**src/rtl/cic_pkg.sv**
```systemverilog
// Shared definitions for the CIC conversion sequencer.
// DATA_W is shared with the upstream 2nd-order CIC decimator.
// Contents: the sequencer state enum, DATA_W, and default reset-hold and timeout lengths.
package cic_pkg;

  localparam int unsigned DATA_W          = 19;
  localparam int unsigned RST_CYC_DEF     = 4;
  localparam int unsigned TIMEOUT_CYC_DEF = 2048;

  typedef enum logic [2:0] {
    StIdle,
    StRst,
    StWait,
    StCapture,
    StOut
  } state_e;

endpackage

```
**src/rtl/cic_seq_timer.sv**
```systemverilog
// Loadable down-counter with a terminal-count flag.
// Ports:
//   clk_i      - clock
//   rst_i      - synchronous active-high reset (count cleared to 0)
//   load_i     - load load_val_i (has priority over counting)
//   load_val_i - value to load
//   en_i       - decrement enable; the count saturates at 0
//   tc_o       - high while the count is 0
module cic_seq_timer #(
  parameter int unsigned Width = 4
) (
  input  logic             clk_i,
  input  logic             rst_i,
  input  logic             load_i,
  input  logic [Width-1:0] load_val_i,
  input  logic             en_i,
  output logic             tc_o
);
  import cic_pkg::*;

  logic [Width-1:0] cnt_q, cnt_d;

  always_comb begin
    cnt_d = cnt_q;
    if (load_i) begin
      cnt_d = load_val_i;
    end else if (en_i && (cnt_q != '0)) begin
      cnt_d = cnt_q - Width'(1);
    end
  end

  always_ff @(posedge clk_i) begin
    if (rst_i) begin
      cnt_q <= '0;
    end else begin
      cnt_q <= cnt_d;
    end
  end

  assign tc_o = (cnt_q == '0);

endmodule

```
**src/rtl/cic_conv_sequencer.sv**
```systemverilog
// Sequencer for repeated one-shot conversions of a CIC decimator.
// Each conversion pulses the decimator reset, waits for its done flag and then adds the result to
// an accumulator. After n_conv_in+1 conversions, the sum is offered on a valid/ready interface.
// A decimator that never finishes sets a sticky err flag and aborts the batch.
// Ports:
//   clk, rst_in            - clock, synchronous active-high reset
//   start, n_conv_in       - batch request (sampled in IDLE only), conversions minus one
//   cic_rst_out            - decimator reset (active-high)
//   cic_done_in            - decimator done flag (registered once before use)
//   cic_data_in            - decimator result, unsigned
//   acc_out, out_valid     - batch sum and its valid flag
//   out_ready              - downstream accept
//   busy, err              - not-idle flag, sticky timeout flag
module cic_conv_sequencer #(
  parameter int unsigned DATA_W      = cic_pkg::DATA_W,
  parameter int unsigned NCONV_W     = 3,
  parameter int unsigned ACC_W       = DATA_W + NCONV_W,
  parameter int unsigned RST_CYC     = cic_pkg::RST_CYC_DEF,
  parameter int unsigned TIMEOUT_CYC = cic_pkg::TIMEOUT_CYC_DEF
) (
  input  logic               clk,
  input  logic               rst_in,
  input  logic               start,
  input  logic [NCONV_W-1:0] n_conv_in,
  output logic               cic_rst_out,
  input  logic               cic_done_in,
  input  logic [DATA_W-1:0]  cic_data_in,
  output logic [ACC_W-1:0]   acc_out,
  output logic               out_valid,
  input  logic               out_ready,
  output logic               busy,
  output logic               err
);
  import cic_pkg::*;

  localparam int unsigned RstW  = (RST_CYC > 1) ? $clog2(RST_CYC) : 1;
  localparam int unsigned WaitW = (TIMEOUT_CYC > 1) ? $clog2(TIMEOUT_CYC) : 1;

  state_e               state_q, state_d;
  logic [NCONV_W-1:0]   n_lat_q, n_lat_d;
  logic [NCONV_W-1:0]   conv_cnt_q, conv_cnt_d;
  logic [ACC_W-1:0]     acc_q, acc_d;
  logic [ACC_W-1:0]     acc_out_q, acc_out_d;
  logic                 err_q, err_d;
  logic                 done_q;
  logic                 rst_tc, wait_tc;

  // Both timers reload continuously outside their own state, so each holds its full count on
  // the first cycle of that state and reaches 0 on its last cycle.
  cic_seq_timer #(
    .Width(RstW)
  ) u_rst_timer (
    .clk_i      (clk),
    .rst_i      (rst_in),
    .load_i     (state_q != StRst),
    .load_val_i (RstW'(RST_CYC - 1)),
    .en_i       (1'b1),
    .tc_o       (rst_tc)
  );

  cic_seq_timer #(
    .Width(WaitW)
  ) u_wait_timer (
    .clk_i      (clk),
    .rst_i      (rst_in),
    .load_i     (state_q != StWait),
    .load_val_i (WaitW'(TIMEOUT_CYC - 1)),
    .en_i       (1'b1),
    .tc_o       (wait_tc)
  );

  always_comb begin
    state_d    = state_q;
    n_lat_d    = n_lat_q;
    conv_cnt_d = conv_cnt_q;
    acc_d      = acc_q;
    acc_out_d  = acc_out_q;
    err_d      = err_q;
    unique case (state_q)
      StIdle: begin
        if (start) begin
          n_lat_d    = n_conv_in;
          conv_cnt_d = '0;
          acc_d      = '0;
          err_d      = 1'b0;
          state_d    = StRst;
        end
      end
      StRst: begin
        if (rst_tc) state_d = StWait;
      end
      StWait: begin
        // done takes precedence over a coincident timeout
        if (done_q) begin
          state_d = StCapture;
        end else if (wait_tc) begin
          err_d   = 1'b1;
          state_d = StIdle;
        end
      end
      StCapture: begin
        acc_d = acc_q + ACC_W'(cic_data_in);
        if (conv_cnt_q == n_lat_q) begin
          acc_out_d = acc_d;
          state_d   = StOut;
        end else begin
          conv_cnt_d = conv_cnt_q + NCONV_W'(1);
          state_d    = StRst;
        end
      end
      StOut: begin
        if (out_ready) state_d = StIdle;
      end
      default: state_d = StIdle;
    endcase
  end

  always_ff @(posedge clk) begin
    if (rst_in) begin
      state_q    <= StIdle;
      n_lat_q    <= '0;
      conv_cnt_q <= '0;
      acc_q      <= '0;
      acc_out_q  <= '0;
      err_q      <= 1'b0;
      done_q     <= 1'b0;
    end else begin
      state_q    <= state_d;
      n_lat_q    <= n_lat_d;
      conv_cnt_q <= conv_cnt_d;
      acc_q      <= acc_d;
      acc_out_q  <= acc_out_d;
      err_q      <= err_d;
      done_q     <= cic_done_in;
    end
  end

  assign cic_rst_out = (state_q == StIdle) || (state_q == StRst) || (state_q == StOut);
  assign out_valid   = (state_q == StOut);
  assign busy        = (state_q != StIdle);
  assign acc_out     = acc_out_q;
  assign err         = err_q;

endmodule

```
**config.mk**
```make
export PLATFORM = ihp-sg13g2
export DESIGN_NAME = cic_conv_sequencer
export DESIGN_NICKNAME = d
export VERILOG_FILES = /design/src/rtl/cic_pkg.sv /design/src/rtl/cic_seq_timer.sv /design/src/rtl/cic_conv_sequencer.sv
export SDC_FILE = /design/constraint.sdc
export NUM_CORES = 1
export LEC_CHECK = 0
export BUFFER_PORTS_ARGS = -buffer_cell sg13g2_buf_2
export CORE_UTILIZATION = 54
export DETAILED_ROUTE_END_ITERATION = 16
export GPL_ROUTABILITY_DRIVEN = 0
export PLACE_DENSITY = 0.78
export SYNTH_ARGS = -nofsm -noshare
export SYNTH_HDL_FRONTEND = slang
export SYNTH_HIERARCHICAL = 1
export SYNTH_SLANG_ARGS = --single-unit
```
**constraint.sdc**
```tcl
create_clock -name clk -period 1.8 [get_ports clk]
set_input_delay 0.18 -clock clk [delete_from_list [all_inputs] [get_ports clk]]
set_output_delay 0.18 -clock clk [all_outputs]
set_load 0.01 [all_outputs]
```
-- Word level (Yosys, flattened, before mapping)
Index checks and enable logic that the tools add are counted.
- bits in registers: 68
- bits of input ports: 27
- output and inout port bits: 26
- logic and storage cells: 65
- $add $sub $neg: 4
- eq/ne operators: 14
- multiplexer cells: 20
- reductions and logical operators: 18
- operators by type and width (cell ; count):
    $pmux 22 s2 ; 1
    $mux 3 ; 8
    $add 22x19->22 ; 1
    $mux 11 ; 2
    $mux 22 ; 1
    $pmux 3 s5 ; 1
    $logic_not 11->1 ; 1
    $reduce_bool 11->1 ; 1
    $sub 11x1->11 const B ; 1
    $reduce_bool 2->1 ; 5
    $ne 2x2->1 const B ; 4
    $reduce_and 4->1 ; 2
    $eq 3x2->1 const B ; 2
    $ne 3x2->1 const B ; 2
    $pmux 3 s2 ; 1
    $reduce_and 2->1 ; 3
    $mux 2 ; 2
    $ne 2x1->1 const B ; 2
    $add 3x1->3 const B ; 1
    $eq 3x1->1 const B ; 1
    $eq 3x3->1 ; 1
    $eq 3x3->1 const B ; 1
    $logic_not 3->1 ; 1
    $mux 1 ; 3
    other kinds (7) ; 8

-- Longest topological paths before layout
Gate-level depths: netlist of the first run.
- word-level depth: 4
- gate-level depth with buffers: 13
- gate-level depth less buffers: 10

-- Hierarchy
The synthesis of the first run kept the hierarchy.
- by module, submodules not included (module ; times used ; cells an instance ; area an instance (sq um) ; seq. area each (sq um)):
    cic_conv_sequencer ; 1 ; 521 ; 7132.0 ; 2694.4
    cic_seq_timer at u_wait_timer ; 1 ; 91 ; 1284.6 ; 538.9
    cic_seq_timer at u_rst_timer ; 1 ; 13 ; 195.9 ; 98.0

-- Least setup slack after synthesis of the first run
Ideal clock, no wire load.
- kind: register to register
- start: register acc_q[1]
- end: register acc_q[19]
- library setup time: 116 ps
- arrival: 1874 ps
- data required time: 1684 ps
- slack: -190 ps
- cell stages (with the launch flop): 12
- buffers on the path: 1
- clock period less this slack: 1990 ps
- cell sequence: dfrbpq_1 -> buf_16 -> nor2_2 -> o21ai_1 -> nand4_1 -> a221oi_1 -> o21ai_1 -> a221oi_1 -> o21ai_1 -> a221oi_1 -> and4_1 -> or3_1
- word-level cells in the longest chain between the ends: 2
- ends and longest elaborated chain (what ; RTL line ; text):
    start: declaration ; cic_conv_sequencer.sv:42 ; logic [ACC_W-1:0] acc_q, acc_d;
    start signal: assignment ; cic_conv_sequencer.sv:123 ; acc_q <= '0;
    start signal: assignment ; cic_conv_sequencer.sv:131 ; acc_q <= acc_d;
    $add 22x19->22 ; cic_conv_sequencer.sv:102 ; acc_d = acc_q + ACC_W'(cic_data_in);
    $pmux 22 s2 ; cic_conv_sequencer.sv:79 ; unique case (state_q)
Every way passes these cells.
A chain may end at the register's enable or synchronous reset.

-- Final worst setup path of the first run
- start: register acc_q[0]
- end: register acc_q[19]
Same word-level chain as after synthesis.

==> results of run 1 <==
==> worst max path at each step <==
stage,startpoint,end,slack (ns),depth (start not counted)
final,acc_q[0],acc_q[19],-0.13,13
after global routing,acc_q[0],acc_q[19],-0.29,13
after detailed placement,cic_data_in[0],acc_q[19],-0.18,11
after CTS,acc_q[0],acc_q[19],-0.03,12
after global placement,cic_data_in[0],acc_q[19],-0.1,11
after floorplan,acc_q[1],acc_q[19],-0.13,11
==> sequential cells by signal, indices dropped and copies added (netlist names) <==
| register | count |
|---|---|
| done_q | 1 |
| u_wait_timer/cnt_q | 11 |
| state_q | 3 |
| acc_out | 22 |
| u_rst_timer/cnt_q | 2 |
| acc_q | 22 |
| n_lat_q | 3 |
| conv_cnt_q | 3 |
| err | 1 |
==> power breakdown <==
part / switching [mW] / internal (mW)
Clock: 0.462 / 0.708
Sequential: 0.0898 / 2.24
Combinational: 0.563 / 0.377
Total: 1.11 / 3.33
==> cells in the final DEF, fill, tap and decap left out <==
master         Yosys  layout
buf_1             40      91
tiehi              3      85
nor2_1            67      67
dfrbpq_1          68      66
buf_2              2      64
nand2_1           62      61
a21oi_1           61      57
inv_1             39      51
o21ai_1           44      44
nor3_1            34      29
xnor2_1           29      29
nand3_1           26      26
a221oi_1          16      16
buf_8              6      16
a22oi_1           14      14
nor4_1            13      13
and2_1            12      12
nand2b_1          11      11
a21o_1            10      10
xor2_1            10      10
nor2b_1            9       9
or2_1              8       8
nand3b_1           7       7
mux2_1             6       6
or3_1              6       6
nor3_2             1       6
nand4_1            5       5
a21oi_2            0       4
and3_1             4       4
or4_1              3       3
inv_2              2       2
nor2_2             2       2
nand2_2            1       2
dfrbpq_2           0       2
and4_1             1       1
buf_4              0       1
dlygate4sd3_1      0       1
nor4_2             1       1
or3_2              1       1
==> layout make-up <==
class	count	area share (%)
Clock buffer	20	3.94
Clock inverter	12	0.623
Inverter	41	2.16
Multi-Input combinational cell	464	43.8
Sequential cell	68	31.8
Tie cell	85	5.88
Timing Repair Buffer	153	11.8
==> stage by stage <==
stage	power, mW	std cells	hold WS, ns
floorplan	2.99	707	0.236
global placement	3.22	788	0.275
detailed placement	3.26	788	0.285
CTS	4.45	847	0.00161
global route	4.66	843	0.00129
finish	4.44	843	0.0171
==> timing repair <==
action	CTS	global route
setup buffers	26	7
endpoints found under the setup margin	10	34
gates resized for setup	3	16
hold endpoints to repair	1	0
hold buffers	1	0
pin swaps	17	34
==> cell families after synthesis <==
kind of cell | share of synthesized area, %
AOI/OAI and AO/OA | 17.0
and+or+nand+nor | 27.9
muxes | 1.26
DFF | 38.7
xor gates and xnor gates | 6.57
other | 0.253
buffers and inverters | 8.38
==> routing by layer <==
layer   vias to the layer above  routed length [um]  track usage, %
Metal1                     2529                   -               -
Metal2                     2144                9600            25.0
Metal3                      184                6770            13.0
Metal4                        0                 836           0.210
Metal5                        -                   0               0
==> worst max-delay path, stage by stage, from the launching register on <==
cell and delay (ns):
dfrbpq_2 0.19, nand2_2 0.07, buf_1 0.08, o21ai_1 0.12, nand4_1 0.13, buf_2 0.12
a221oi_1 0.21, o21ai_1 0.14, a221oi_1 0.18, o21ai_1 0.10, a221oi_1 0.15, buf_1 0.11
and4_1 0.13, or3_1 0.09
==> impl_metrics.csv, run 1 <==
group,metric,value,unit
outcome,status,"complete, but fails checks",
outcome,violations,"max-fanout violations, negative setup slack",
synthesis,mappedNetlistArea,8610,um^2
critical_path,required,2.02,ns
grt,grt_pass1_vias,4739,
pwr,leakage,369,nW
pwr,p_per_area,423,nW/um^2
final_layout,final_area,10500,um^2
clocking,cts_buffers,17,
clocking,clockBufferDepth,2,
critical_path,reg2regPathDepth,13,
clocking,cts_sinks,68,
synthesis,yosysWarnings,5,
synthesis,synth_top_cells_by_count,"dfrbpq_1 (68), nor2_1 (67), nand2_1 (62)",
final_layout,utilization,66.9,%
sta,final_hold_viol_count,0,
sta,rsz0062_at_grt,"yes",
grt,grt_overflow_total,0,
synthesis,synth-seq-area-share,38.7,%
min_path,holdPathStages,3,
run,maxCapViolations,0,
min_path,min_to,"n_lat_q[2]",
die,die_w,161,um
placed_design,hpwl,13.1,mm
routing,wire_per_inst,20.4,um
die,taps,0,
critical_path,timing.rr.start,"acc_q[0]",
synthesis,synth.distinct_cells,36,
final_layout,area_growth,21.8,%
routing,first_iter_violations,351,
die,ioPinCount,53,
clocking,insertion_delay,0.34,ns
routing,via_per_inst,5.76,
die,start_util,54.9,%
critical_path,path_class,"register to register",
clocking,cts_root_buffer,"buf_4",
die,rows,33,
synthesis,ys.flop_type,"dfrbpq_1",
synthesis,synth_area_leaders,"dfrbpq_1 (39%), a21oi_1 (6.4%), nor2_1 (5.6%), nand2_1 (5.2%), xnor2_1 (4.9%)",
min_path,worstHoldStart,"n_conv_in[2]",
sta,finalMaxSlewViolations,0,
clocking,h-tree-depth,4,
sta,relSlewSlack,82.2,%
critical_path,arrival,2.15,ns
grt,grt_util_all_layers,9.21,%
routing,finalWirelength,17.2,mm
final_layout,ff_latch_area,3330,um^2
die,fp.dieH,161,um
routing,ant_nets,0,
synthesis,syn_inst,625,
sta,final.setup.tns,-1.21,ns
grt,grt_first_pass_wirelength,28.4,mm
synthesis,synth.most_common_cell,"dfrbpq_1",
synthesis,synth_top_cell_by_area,"dfrbpq_1",
pwr,ir_drop,0.00771,V
final_layout,antenna_cells,0,
sta,clock.fmax,0.518,GHz
placed_design,numPortBuffers,52,
clocking,path_clk_slew,0.04,ns
die,coreArea,15700,um^2
placed_design,placed_area,9760,um^2
clocking,cts_tree,"done",
critical_path,rr_endpoint,"acc_q[19]",
routing,drc,0,
grt,grt_antenna_before_repair,0,
final_layout,fillers,830,
sta,finalWorstSetupSlack,-0.131,ns
sta,clock_skew,0.00541,ns
critical_path,endpoint_kind,"register",
final_layout,drive_above_1_share,12.0,%
sta,drv_fanout,1,
routing,vias,4857,
critical_path,cp-start-kind,"register",
min_path,hold_path_class,"input pin to register",
critical_path,ff2ff_setup_slack,-0.13,ns
sta,tightest_slew,0.445,ns
synthesis,ys_ff_latch,68,
sta,post-route-min-period,1.93,ns
sta,setup_violations,17,
grt,grt_max_degree,17,
sta,min_period_over_period,107,%
die,dieArea,26000,um^2
synthesis,yosys.area.top_type_share,38.7,%
final_layout,multi_input_area,4600,um^2
synthesis,avgSynthCellArea,13.8,um^2
placed_design,pre_cts_slack,-0.178,ns
critical_path,cp_max_fo,3,
final_layout,finalNetCount,857,
routing,first_pass_iters,5,
No activity file was read; power rests on OpenSTA's default activity.
==> run 2, diff against run 1 <==
SKIP_CTS_REPAIR_TIMING = 1   (was default)
==> run 2 against run 1 <==
The run still ends with max-fanout violations, negative setup slack unresolved. Die area unchanged. Sequential power about the same. Global-route usage down 0.35 points. Critical path type unchanged. Via count down 1.6%. Routed wire length down 2.9%.
==> impl_metrics.csv, run 2 (same netlist as run 1, synthesis figures left out) <==
group,metric,value,unit
outcome,status,"complete, but fails checks",
outcome,violations,"max-fanout violations, negative setup slack",
sta,relSlewSlack,82.6,%
grt,grt_max_degree,17,
routing,first_iter_violations,328,
critical_path,path_class,"register to register",
sta,finalWorstSetupSlack,-0.112,ns
die,ioPinCount,53,
critical_path,required,2.02,ns
grt,grt_antenna_before_repair,0,
sta,clock.fmax,0.523,GHz
clocking,cts_buffers,17,
clocking,insertion_delay,0.34,ns
placed_design,hpwl,13.1,mm
grt,grt_pass1_vias,4615,
sta,clock_skew,0.00604,ns
final_layout,mostFrequentLayoutCell,"tiehi",
run,maxCapViolations,0,
die,taps,0,
grt,grt_first_pass_wirelength,27.4,mm
placed_design,numPortBuffers,52,
sta,tightest_slew,0.437,ns
sta,min_period_over_period,106,%
clocking,clockBufferDepth,2,
critical_path,cp_max_fo,4,
routing,finalWirelength,16.7,mm
routing,via_per_inst,5.77,
die,rows,33,
critical_path,arrival,2.13,ns
final_layout,antenna_cells,0,
die,coreArea,15700,um^2
sta,final.setup.tns,-0.857,ns
placed_design,pre_cts_slack,-0.178,ns
pwr,leakage,372,nW
pwr,ir_drop,0.00774,V
final_layout,utilization,66.1,%
clocking,cts_root_buffer,"buf_4",
routing,wire_per_inst,20.2,um
routing,first_pass_iters,5,
clocking,path_clk_slew,0.04,ns
grt,grt_overflow_total,0,
routing,ant_nets,0,
sta,drv_fanout,1,
final_layout,drive_above_1_share,11.8,%
clocking,h-tree-depth,4,
sta,post-route-min-period,1.91,ns
die,start_util,54.9,%
clocking,cts_tree,"done",
die,die_w,161,um
final_layout,final_cell_mix,"tiehi (85), buf_1 (79), nor2_1 (66)",
grt,grt_util_all_layers,8.86,%
final_layout,finalNetCount,842,
final_layout,area_growth,20.5,%
sta,final_hold_viol_count,0,
sta,setup_violations,12,
critical_path,endpoint_kind,"register",
min_path,hold_path_class,"input pin to register",
sta,finalMaxSlewViolations,0,
critical_path,cp-start-kind,"register",
die,dieArea,26000,um^2
clocking,cts_sinks,68,
sta,rsz0062_at_grt,"yes",
pwr,p_per_area,427,nW/um^2
routing,vias,4781,
routing,drc,0,
die,fp.dieH,161,um
[run 2: cell types whose count changed in the layout (fill, tap and decap cells not counted)]
| cell | previous run | this run |
|---|---|---|
| nor4_2 | 1 | 2 |
| buf_2 | 64 | 61 |
| dfrbpq_1 | 66 | 64 |
| nor4_1 | 13 | 12 |
| buf_1 | 91 | 79 |
| nor2_1 | 67 | 66 |
| dfrbpq_2 | 2 | 4 |
| nor2_2 | 2 | 3 |
| a21oi_1 | 57 | 61 |
| a21oi_2 | 4 | 0 |
[run 2: layer usage]
layer	vias up	global-route usage [%]	wire length (um)
Metal3	151	12.9	6700
Metal4	2	0.140	640
Metal5	-	0	2
Metal1	2496	-	-
Metal2	2132	23.7	9370
[run 2: path summary, 6_finish.rpt]
| kind | to | slack (ns) | from | depth (start not counted) |
|---|---|---|---|---|
| worst max-delay path | acc_q[19] | -0.11 | acc_q[0] | 11 |
| worst max register to register | acc_q[19] | -0.11 | acc_q[0] | 11 |
| worst min register to register | acc_out[17] | 0.29 | acc_out[17] | 2 |
| worst min-delay path | n_lat_q[2] | 0.02 | n_conv_in[2] | 3 |
[run 2: through the flow]
| step | cells | hold WS, ns | power [mW] | cell area [um^2] |
|---|---|---|---|---|
| floorplan | 707 | 0.236 | 2.99 | 9210 |
| global placement | 788 | 0.275 | 3.22 | 9760 |
| detailed placement | 788 | 0.285 | 3.26 | 9760 |
| CTS | 820 | -0.00884 | 4.44 | 10200 |
| global route | 828 | 0.000948 | 4.65 | 10400 |
| finish | 828 | 0.0164 | 4.43 | 10400 |
[run 2: worst max-delay path: stages (launching register included)]
cell and delay (ns):
dfrbpq_2 0.19, nand2_2 0.06, o21ai_1 0.14, nand4_1 0.23
a221oi_1 0.25, o21ai_1 0.15, a221oi_1 0.19, o21ai_1 0.11
a221oi_1 0.15, buf_2 0.12, and4_1 0.13, or3_1 0.07
[run 2: cell type report]
type / count / area, um^2
Fill cell: 848 / 5310
Tie cell: 85 / 617
Sequential cell: 68 / 3340
Inverter: 41 / 227
Clock buffer: 20 / 414
Multi-Input combinational cell: 464 / 4590
Clock inverter: 12 / 65.3
Timing Repair Buffer: 138 / 1120
[run 2: report_power, final]
group | internal (mW) | switching [mW]
registers | 2.24 | 0.0901
logic | 0.373 | 0.555
clock network | 0.708 | 0.465
==> run 3, diff against run 2 <==
CORE_UTILIZATION = 65   (was 54)
PLACE_DENSITY = 0.88   (was 0.78)
clock period = 2.45 ns   (was 1.8 ns; I/O delays follow)
==> run 3 against run 2 <==
Clock skew is 0.00086 ns lower. Die area down 13%. The flow finishes with violations (max-fanout violations). Combinational power is 29% lower. Largest power group unchanged.
==> impl_metrics.csv, run 3 (same netlist as run 1, synthesis figures left out) <==
group,metric,value,unit
sta,rsz0062_at_grt,"no",
min_path,hold_path_class,"input pin to register",
critical_path,cp-endpoint,"acc_q[19]",
critical_path,rr_endpoint,"acc_q[19]",
grt,grt_util_all_layers,10.5,%
sta,final.setup.tns,0,ns
pwr,leakage,238,nW
final_layout,area_growth,15.2,%
pwr,swShare,25.1,%
die,rows,30,
clocking,path_clk_slew,0.04,ns
critical_path,cp_max_fo,7,
pwr,intPower,2.41,mW
critical_path,endpoint_kind,"register",
pwr,p_per_area,324,nW/um^2
routing,finalWirelength,16.9,mm
final_layout,antenna_cells,0,
die,fp.dieH,150,um
sta,post-route-min-period,2.28,ns
critical_path,startpoint,"acc_q[1]",
critical_path,cp-start-kind,"register",
routing,first_pass_iters,4,
pwr,p_switching,0.807,mW
placed_design,numPortBuffers,52,
critical_path,timing.rr.start,"acc_q[1]",
clocking,insertion_delay,0.33,ns
min_path,worstHoldStart,"cic_done_in",
clocking,cts_tree,"done",
grt,grt_overflow_total,0,
clocking,cts_buffers,17,
pwr,power_frac_comb,20.6,%
critical_path,ff2ff_setup_slack,0.17,ns
routing,wl_metal3,6.55,mm
routing,drc,0,
clocking,cts_root_buffer,"buf_4",
pwr,power.share.clock,26.1,%
critical_path,path_class,"register to register",
final_layout,mostFrequentLayoutCell,"tiehi",
clocking,h-tree-depth,4,
die,coreArea,13000,um^2
final_layout,final_cell_mix,"tiehi (85), dfrbpq_1 (68), nor2_1 (67)",
run,maxCapViolations,0,
pwr,seqPwrFrac,53.4,%
die,die_w,150,um
final_layout,drive_above_1_share,10.0,%
critical_path,reg2regPathDepth,11,
sta,hold_slack,0.0650,ns
grt,grt_antenna_before_repair,0,
die,start_util,66.2,%
placed_design,dp_cells,744,
routing,first_iter_violations,422,
clocking,clockBufferDepth,2,
routing,wl_metal2,9.28,mm
die,ioPinCount,53,
die,dieArea,22500,um^2
routing,via_per_inst,6.09,
sta,finalWorstSetupSlack,0.172,ns
routing,wire_per_inst,21.8,um
sta,drv_fanout,1,
sta,final_hold_viol_count,0,
outcome,violations,"max-fanout violations",
sta,clock.fmax,0.439,GHz
final_layout,instances_no_fill,777,
grt,grt_max_degree,17,
routing,ant_nets,0,
grt,grt_first_pass_wirelength,27.6,mm
sta,setup_violations,0,
sta,tightest_slew,0.347,ns
placed_design,hpwl,13.2,mm
grt,grt_pass1_vias,4538,
clocking,cts_sinks,68,
routing,vias,4734,
outcome,status,"complete, but fails checks",
critical_path,required,2.67,ns
sta,min_period_over_period,93.0,%
placed_design,pre_cts_slack,0.0356,ns
sta,finalMaxSlewViolations,0,
final_layout,fillers,624,
pwr,ir_drop,0.00583,V
sta,clock_skew,0.00519,ns
routing,dr_wl_metal4,1.06,mm
final_layout,finalNetCount,794,
die,taps,0,
critical_path,arrival,2.50,ns
sta,relSlewSlack,86.2,%
[run 3: worst max-delay path, cell delays in order (launching register included)]
cell      delay (ns)
dfrbpq_1        0.26
nor2_2          0.09
o21ai_1         0.16
nand4_1         0.15
buf_2           0.12
a221oi_1        0.23
o21ai_1         0.19
a221oi_1        0.25
o21ai_1         0.15
a221oi_1        0.28
and4_1          0.21
or3_1           0.08
[run 3: final cells by class]
| type | count | area [um^2] | share of cell area, % |
|---|---|---|---|
| Clock inverter | 12 | 65.3 | 0.658 |
| Inverter | 41 | 227 | 2.29 |
| Clock buffer | 17 | 392 | 3.95 |
| Sequential cell | 68 | 3330 | 33.6 |
| Tie cell | 85 | 617 | 6.22 |
| Multi-Input combinational cell | 464 | 4540 | 45.7 |
| Timing Repair Buffer | 90 | 749 | 7.55 |
[run 3: through the flow]
step           power [mW]  area [um^2]  utilization, %
3_3_place_gp         2.35         9430            72.5
2_1_floorplan        2.20         9210               -
3_5_place_dp         2.38         9430            72.5
4_1_cts              3.22         9890            76.0
5_1_grt              3.37         9920            76.2
6_report             3.22         9920            76.2
[run 3: worst min path at each step]
stage | end | slack, ns | depth (start not counted)
floorplan | n_lat_q[0] | 0.29 | 2
global placement | err | 0.28 | 2
finish | done_q | 0.07 | 2
global route | done_q | 0.04 | 2
CTS | done_q | 0.05 | 2
detailed placement | err | 0.28 | 2
[run 3: power by group through the flow]
stage	clock network (mW)	logic [mW]	registers [mW]
finish	0.838	0.661	1.72
global route	0.905	0.733	1.73
CTS	0.850	0.651	1.72
detailed placement	0	0.646	1.73
global placement	0	0.623	1.72
floorplan	0	0.492	1.71
[run 3: routing by layer]
| layer | track usage (%) | part of all wire [%] |
|---|---|---|
| Metal2 | 29.3 | 55 |
| Metal4 | 0.164 | 6.3 |
| Metal3 | 14.2 | 39 |
| Metal5 | 0 | 0.018 |
